===== config.mk =====
export PLATFORM = ihp-sg13g2
export DESIGN_NAME = proc_sequencer
export DESIGN_NICKNAME = d
export VERILOG_FILES = /design/src/rtl/proc_sequencer.sv
export SDC_FILE = /design/constraint.sdc
export NUM_CORES = 1
export LEC_CHECK = 0
export BUFFER_PORTS_ARGS = -buffer_cell sg13g2_buf_2
export CAP_MARGIN = 20
export CORE_MARGIN = 35
export CORE_UTILIZATION = 25
export DETAILED_ROUTE_END_ITERATION = 8
export MAX_ROUTING_LAYER = Metal4
export SYNTH_ARGS = -nofsm -noshare
export SYNTH_HDL_FRONTEND = slang
export SYNTH_SLANG_ARGS = --single-unit

===== constraint.sdc =====
create_clock -name clock -period 2.1 [get_ports clock]
set_clock_uncertainty 0.2 [all_clocks]
set_input_delay 0.42 -clock clock [delete_from_list [all_inputs] [get_ports clock]]
set_output_delay 0.42 -clock clock [all_outputs]
set_load 0.01 [all_outputs]

===== src/rtl/proc_sequencer.sv =====
// proc_sequencer: instruction store and issue sequencer for simple8BitProcessor, capturing
// dataOut after each store. Define PROC_SEQ_LOOP_EN to let loop_mode repeat the program.
module proc_sequencer #(
    parameter int unsigned DEPTH = 16,
    parameter int unsigned AW    = 4
) (
    input  logic          clock,
    input  logic          reset,
    input  logic          prog_we,
    input  logic [AW-1:0] prog_addr,
    input  logic [16:0]   prog_data,
    input  logic          start,
    input  logic [AW-1:0] last_addr,
    input  logic          abort,
    input  logic          loop_mode,
    output logic [8:0]    proc_func,
    output logic [7:0]    proc_data,
    input  logic [7:0]    proc_dout,
    output logic          busy,
    output logic          done,
    output logic [7:0]    result,
    output logic          result_valid
);

    localparam int unsigned FW = 9;
    localparam int unsigned DW = 8;
    localparam int unsigned EW = FW + DW;

    localparam logic [2:0]    OP_STORE = 3'b111;
    localparam logic [FW-1:0] NOP_FUNC = 9'b001_000_000;

    typedef enum logic [1:0] {
        S_IDLE = 2'd0,
        S_RUN  = 2'd1,
        S_DONE = 2'd2
    } state_t;

    state_t        state_q, state_d;
    logic [AW-1:0] pc_q, pc_d;
    logic [AW-1:0] last_q, last_d;

    logic [EW-1:0] mem [DEPTH];
    logic [EW-1:0] fetch_c;

    logic [FW-1:0] func_d;
    logic [DW-1:0] data_d;
    logic          busy_d;
    logic          done_d;
    logic          store_d;
    logic [1:0]    store_pipe_q;
    logic          wrap_c;

`ifdef PROC_SEQ_LOOP_EN
    assign wrap_c = loop_mode;
`else
    logic unused_loop_mode;
    assign unused_loop_mode = loop_mode;
    assign wrap_c           = 1'b0;
`endif

    // Program store: writable only while idle, never reset.
    always_ff @(posedge clock) begin
        if (prog_we && (state_q == S_IDLE)) begin
            mem[prog_addr] <= prog_data;
        end
    end

    // Entry about to be issued; a same-cycle write in IDLE is forwarded so start sees it.
    always_comb begin
        fetch_c = mem[pc_d];
        if ((state_q == S_IDLE) && prog_we && (prog_addr == pc_d)) begin
            fetch_c = prog_data;
        end
    end

    // State, PC and last-address registers.
    always_ff @(posedge clock or posedge reset) begin
        if (reset) begin
            state_q <= S_IDLE;
            pc_q    <= '0;
            last_q  <= '0;
        end else begin
            state_q <= state_d;
            pc_q    <= pc_d;
            last_q  <= last_d;
        end
    end

    // Next-state logic; pc always names the entry currently presented.
    always_comb begin
        state_d = state_q;
        pc_d    = pc_q;
        last_d  = last_q;
        case (state_q)
            S_IDLE: begin
                if (start) begin
                    state_d = S_RUN;
                    pc_d    = '0;
                    last_d  = last_addr;
                end
            end
            S_RUN: begin
                if (abort) begin
                    state_d = S_IDLE;
                    pc_d    = '0;
                end else if (pc_q == last_q) begin
                    pc_d = '0;
                    if (!wrap_c) begin
                        state_d = S_DONE;
                    end
                end else begin
                    pc_d = pc_q + AW'(1);
                end
            end
            S_DONE: begin
                state_d = S_IDLE;
            end
            default: begin
                state_d = S_IDLE;
                pc_d    = '0;
            end
        endcase
    end

    // Next values of the registered outputs, derived from the next state.
    always_comb begin
        func_d  = NOP_FUNC;
        data_d  = '0;
        busy_d  = 1'b0;
        done_d  = 1'b0;
        store_d = 1'b0;
        if (state_d == S_RUN) begin
            func_d  = fetch_c[FW-1:0];
            data_d  = fetch_c[EW-1:FW];
            busy_d  = 1'b1;
            store_d = (fetch_c[FW-1:FW-3] == OP_STORE);
        end
        if (state_d == S_DONE) begin
            done_d = 1'b1;
        end
    end

    always_ff @(posedge clock or posedge reset) begin
        if (reset) begin
            proc_func <= NOP_FUNC;
            proc_data <= '0;
            busy      <= 1'b0;
            done      <= 1'b0;
        end else begin
            proc_func <= func_d;
            proc_data <= data_d;
            busy      <= busy_d;
            done      <= done_d;
        end
    end

    // Store capture: presented, executed next edge, dataOut sampled the edge after.
    always_ff @(posedge clock or posedge reset) begin
        if (reset) begin
            store_pipe_q <= '0;
            result       <= '0;
            result_valid <= 1'b0;
        end else begin
            store_pipe_q <= {store_pipe_q[0], store_d};
            result_valid <= store_pipe_q[1];
            if (store_pipe_q[1]) begin
                result <= proc_dout;
            end
        end
    end

endmodule


==> results of run 1 <==
-- power by group --
group / switching, mW / internal (mW)
combinational: 1.56 / 2.47
sequential: 0.787 / 11.1
clock: 1.77 / 3.40
total: 4.12 / 17.0
-- layer usage --
| metal | part of all wire [%] | global-route usage (%) | vias to the layer above |
|---|---|---|---|
| Metal1 | - | - | 4701 |
| Metal2 | 50 | 9.82 | 4111 |
| Metal3 | 48 | 7.44 | 119 |
| Metal4 | 1.5 | 0 | 0 |
| Metal5 | 0 | - | - |
-- flip-flops by register name, indices dropped and copies added (netlist names) --
signal        count
proc_data         8
proc_func         9
last_q            4
state_q           1
result            8
mem             272
pc_q              4
result_valid      1
done              1
store_pipe_q      2
-- through the flow --
| step | setup WS (ps) | power [mW] |
|---|---|---|
| 3_3_place_gp | -119 | 15.9 |
| 4_1_cts | 5.24 | 21.2 |
| 2_1_floorplan | 183 | 14.7 |
| 3_5_place_dp | -120 | 16.0 |
| 5_1_grt | -23.1 | 22.0 |
| 6_report | 98.7 | 21.1 |
-- worst max-delay path, stage by stage, from the launching register on --
cell and delay [ps]:
dfrbpq_2 200, buf_1 140, buf_1 110, nand2_1 40, a21oi_1 80, nor4_1 170
nand2b_1 100, nor4_2 210, and2_2 240, nand3_1 110, a221oi_1 220
-- cell type report --
type	instances	area, um^2
clock buffer	49	2220
clock inverter	1	7.26
fill	6609	72200
inverter	15	96.2
multi-input combinational	602	10100
sequential	310	15200
tie	272	1970
timing repair buffer	244	2600
-- kinds of logic (layout without fill, tap and decap cells) --
logic type,after synthesis,after routing
AOI/OAI and AO/OA,58,58
xor gates and xnor gates,6,6
buffers and inverters,121,309
DFF,310,310
muxes,364,364
other,1,272
and+or+nand+nor,174,174
-- timing repair --
action / in CTS / in global routing
setup endpoints to repair: 1 / 18
hold buffers: 1 / 0
resized for setup: 1 / 13
endpoints found under the hold margin: 1 / 0
pin swaps: 0 / 14
setup buffers: 0 / 8
-- final timing paths --
kind,start,to,slack [ps]
worst max-delay path,pc_q[0],store_pipe_q[0],100
max in group asynchronous,reset,result[6],940
worst min-delay path,store_pipe_q[1],result_valid,100
min in group asynchronous,reset,proc_func[4],260
worst min register to register,store_pipe_q[1],result_valid,100
worst max register to register,pc_q[0],store_pipe_q[0],100
-- synthesized netlist by cell type, types with 3 or more instances --
cell / instances
a21o_1: 4
a21oi_1: 11
a221oi_1: 6
a22oi_1: 7
and2_1: 18
buf_1: 65
buf_2: 23
buf_4: 7
buf_8: 11
dfrbpq_1: 310
inv_1: 11
mux2_1: 301
mux4_1: 63
nand2_1: 29
nand2b_1: 20
nand3_1: 42
nand4_1: 6
nor2_1: 19
nor2b_1: 16
nor3_1: 9
nor4_1: 3
o21ai_1: 28
or2_1: 3
xnor2_1: 5
==> flow_metrics.py, run 1 <==
metrics = {
    "clocking": {
        "tritoncts": "done",
        "cts_buffer_depth": 3,
        "numCtsBuffers": 48,
        "cts_max_level": 3,
        "numClockSinks": 310,
        "path_clk_slew_ps": 20,
        "clkLatencyLatePin_ps": 270,
        "cts-root-buf": "buf_16",
    },
    "finish": {
        "syn_to_final_growth_pct": 21.8,
        "layout.nets": 1532,
        "mostFrequentLayoutCells": "dfrbpq_1 (306), mux2_1 (301), tiehi (272)",
        "finish.utilization_pct": 30.8,
        "layout_commonest_cell": "dfrbpq_1",
        "fin_area_um2": 32200,
        "drive_above_1_share_pct": 13.7,
        "n_antenna_cell": 0,
        "final_cells": 1493,
    },
    "route": {
        "wl_metal4_um": 786,
        "metal2_length_um": 26000,
        "dr.pass1.iters": 4,
        "remaining_drc_errors": 0,
        "drt-total-wl_um": 51600,
        "drt_iter0_markers": 427,
        "drtAntennaViolNets": 0,
        "vias": 8931,
        "via_per_inst": 5.98,
        "dr_wl_metal3_um": 24800,
        "wl_per_cell_um": 34.6,
    },
    "timing": {
        "fmax_mhz": 500,
        "finalSetupTns_ps": 0,
        "setup_viol": 0,
        "hold_slack_ps": 96.0,
        "hold_viol": 0,
        "layout_worst_path_cycle_share_pct": 95.3,
        "rsz0062_at_grt": "yes",
        "relSlewSlack_pct": 86.2,
        "drv_slew": 0,
        "period_needed_ps": 2000,
        "drv_fanout": 0,
        "tightest_slew_ps": 345,
    },
    "synthesis": {
        "ys.flop_type": "dfrbpq_1",
        "muxShareOfSynthArea_pct": 29.7,
        "postSynthAreaPerCell_um2": 25.6,
        "syn-cell-area_um2": 26400,
        "synth_top_area_cell": "dfrbpq_1",
        "synth_xor_area_share_pct": 0.329,
        "ys_types": 36,
        "synthCells": 1034,
        "synth.top_cell.area_share_pct": 57.5,
        "synth.area.top_cells": "dfrbpq_1 (57%), mux2_1 (21%), mux4_1 (9.1%), buf_1 (1.8%), nand3_1 (1.4%)",
        "synthSimpleGateAreaFrac_pct": 5.89,
        "synth_seq_cells": 310,
        "ys_warn_count": 1,
        "synth-compound-area-share_pct": 2.26,
        "ys_seq_area_share_pct": 57.5,
        "synth_comb_area_leader": "multiplexers",
    },
    "setup_path": {
        "criticalPathCategory": "flip-flop to flip-flop",
        "startpoint_type": "flip-flop",
        "required_ps": 1990,
        "arrival_ps": 1890,
        "r2r.worst_path.cells": 10,
        "cp-end-kind": "flip-flop",
        "cp_max_fo": 7,
    },
    "grt": {
        "grt_usage_pct": 5.88,
        "grt.overflow.total": 0,
        "grt_max_degree": 9,
        "grt_pass1_vias": 10000,
        "grt_pass1_wl_um": 77200,
        "antenna_found_initial": 0,
    },
    "placed_design": {
        "place.gp.congestion": 0.601,
        "dpl_cell_area_um2": 29800,
        "dp_hpwl_um": 39400,
        "dp_cells": 1434,
        "portBuffers": 65,
    },
    "pwr": {
        "ir_drop_mv": 8.79,
        "power_leakage_nw": 4740,
        "power.density_nw_per_um2": 656,
    },
    "hold_path": {
        "hold_depth": 0,
        "holdCritPathClass": "flip-flop to flip-flop",
    },
    "floorplan": {
        "die_area_um2": 156000,
        "start_util_pct": 25.3,
        "die_y_um": 395,
        "rows": 85,
        "boundaryPins": 67,
        "design.core.area_um2": 104000,
        "tap_cells": 0,
        "fp.dieW_um": 395,
    },
    "run_status": {
        "status": "finished, final reports clean",
    },
    "run": {
        "max-cap-violations": 0,
    },
}
Note: power is estimated with default switching activity, not from simulation.
==> run 2, diff against run 1 <==
--- a/config.mk
+++ b/config.mk
@@ -7,7 +7,7 @@
 export LEC_CHECK = 0
 export BUFFER_PORTS_ARGS = -buffer_cell sg13g2_buf_2
 export CAP_MARGIN = 20
-export CORE_MARGIN = 35
+export CORE_MARGIN = 17
 export CORE_UTILIZATION = 25
 export DETAILED_ROUTE_END_ITERATION = 8
 export MAX_ROUTING_LAYER = Metal4
==> run 2 against run 1 <==
Register-to-register slack is essentially flat. Combinational power barely moved. Maximum frequency up 0.67%. Non-clock buffer count rose by 4. Final cell count rose by 0.27%. Via count is 0.60% higher. Sequential share of layout area rose by 0.11 points. Global-route usage increased by 0.86 points. Largest cell class unchanged.
==> flow_metrics.py, run 2 (same netlist as run 1, synthesis figures left out) <==
metrics = {
    "setup_path": {
        "arrival_ps": 1900,
        "timing.rr.start": "pc_q[1]",
        "max_stage_delay_ps": 230,
        "critPathTopFamily": "simple AND/OR/NAND/NOR gates",
        "cp_max_fo": 7,
        "cp.buffers_inverters": 3,
        "criticalPathCategory": "flip-flop to flip-flop",
        "cp-end-kind": "flip-flop",
        "worstPathCellList": "xnor2_1 > nand4_1 > buf_1 > a22oi_1 > buf_2 > buf_1 > nand2_1 > a21oi_1 > or4_1 > nand4_1 > a221oi_1",
        "regToRegEndpoint": "store_pipe_q[0]",
        "regToRegSetupSlack_ps": 110,
        "required_ps": 2010,
        "r2r.worst_path.cells": 11,
        "startpoint_type": "flip-flop",
        "slowest_stage": "buf_1",
    },
    "route": {
        "remaining_drc_errors": 0,
        "drt-total-wl_um": 48800,
        "drt_iter0_markers": 309,
        "dr.pass1.iters": 4,
        "wl_per_cell_um": 32.6,
        "vias": 8985,
        "via_per_inst": 6.00,
        "drtAntennaViolNets": 0,
    },
    "pwr": {
        "power.density_nw_per_um2": 657,
        "ir_drop_mv": 7.39,
        "power_leakage_nw": 4730,
    },
    "clocking": {
        "numCtsBuffers": 48,
        "numClockSinks": 310,
        "clkLatencyLatePin_ps": 260,
        "cts-root-buf": "buf_16",
        "path_clk_slew_ps": 20,
        "cts_max_level": 3,
        "cts_buffer_depth": 3,
        "tritoncts": "done",
    },
    "timing": {
        "drv_fanout": 0,
        "layout_worst_path_cycle_share_pct": 94.7,
        "relSlewSlack_pct": 87.2,
        "fmax_mhz": 503,
        "timing.final.ws_setup_ps": 112,
        "hold_viol": 0,
        "drv_slew": 0,
        "finalSetupTns_ps": 0,
        "tightest_slew_ps": 321,
        "period_needed_ps": 1990,
        "setup_viol": 0,
    },
    "finish": {
        "n_antenna_cell": 0,
        "layout_commonest_cell": "dfrbpq_1",
        "regMostFlops": "mem",
        "mostFrequentLayoutCells": "dfrbpq_1 (310), mux2_1 (301), tiehi (272)",
        "largest_reg_flops": 272,
        "drive_above_1_share_pct": 12.8,
        "largestRegisters": "mem (272), proc_func (9)",
        "syn_to_final_growth_pct": 21.5,
        "layout.nets": 1536,
        "final_cells": 1497,
        "fillCellCount": 6597,
    },
    "run_status": {
        "status": "finished, final reports clean",
    },
    "run": {
        "max-cap-violations": 0,
    },
    "grt": {
        "grt_pass1_vias": 10100,
        "grt.overflow.total": 0,
        "grt_max_degree": 9,
        "antenna_found_initial": 0,
        "grt_pass1_wl_um": 74000,
        "grt_usage_pct": 6.74,
    },
    "floorplan": {
        "boundaryPins": 67,
        "die_y_um": 359,
        "die_area_um2": 129000,
        "fp.dieW_um": 359,
        "rows": 85,
        "start_util_pct": 25.4,
        "tap_cells": 0,
        "design.core.area_um2": 104000,
    },
    "placed_design": {
        "dp_hpwl_um": 37200,
        "dp_cells": 1444,
        "place.gp.congestion": 0.581,
        "pre_cts_slack_ps": -68.0,
        "portBuffers": 65,
    },
    "hold_path": {
        "hold_path.startpoint": "mem[11][7]",
        "holdPathEnd": "mem[11][7]",
        "holdCritPathClass": "flip-flop to flip-flop",
        "hold_depth": 1,
    },
}
[run 2: stage by stage]
step	area (um^2)	power [mW]	hold slack, ps	utilization, %
floorplan	28400	14.7	-16.4	-
global placement	29800	15.9	-13.7	28.6
detailed placement	29800	16.0	-14.1	28.6
CTS	32100	21.2	106	30.8
global route	32100	21.9	97.8	30.8
finish	32100	21.1	113	30.8
[run 2: worst max-delay path by stage]
| stage | from | end | slack (ps) | depth (start not counted) |
|---|---|---|---|---|
| floorplan | abort | proc_func[6] | 180 | 11 |
| global placement | abort | proc_data[4] | -80 | 11 |
| detailed placement | abort | proc_data[7] | -70 | 11 |
| CTS | pc_q[3] | proc_data[4] | 60 | 10 |
| global route | pc_q[1] | store_pipe_q[0] | -9 | 11 |
| finish | pc_q[1] | store_pipe_q[0] | 110 | 11 |
[run 2: timing repair]
item | in CTS | in global routing
setup endpoints to repair | 0 | 16
gates resized for setup | 0 | 8
setup buffers | 0 | 2
hold buffers | 1 | 0
endpoints found under the hold margin | 1 | 0
[run 2: per-layer routing]
layer	wire length, um	vias up	GRT usage (%)
Metal5	0	-	-
Metal4	606	0	0.0196
Metal3	24100	107	8.85
Metal2	24100	4178	10.8
Metal1	-	4700	-
[run 2: power breakdown]
part | total, mW | switching (mW) | internal [mW]
combinational | 4.06 | 1.55 | 2.51
clock | 5.15 | 1.74 | 3.40
sequential | 11.9 | 0.761 | 11.1
[run 2: area by class of cell]
cell class / count / area [um^2] / area share [%]
clock buffer: 49 / 2220 / 6.92
clock inverter: 1 / 7.26 / 0.0226
inverter: 15 / 96.2 / 0.299
multi-input combinational: 602 / 10100 / 31.5
sequential: 310 / 15200 / 47.3
tie: 272 / 1970 / 6.15
timing repair buffer: 248 / 2520 / 7.84
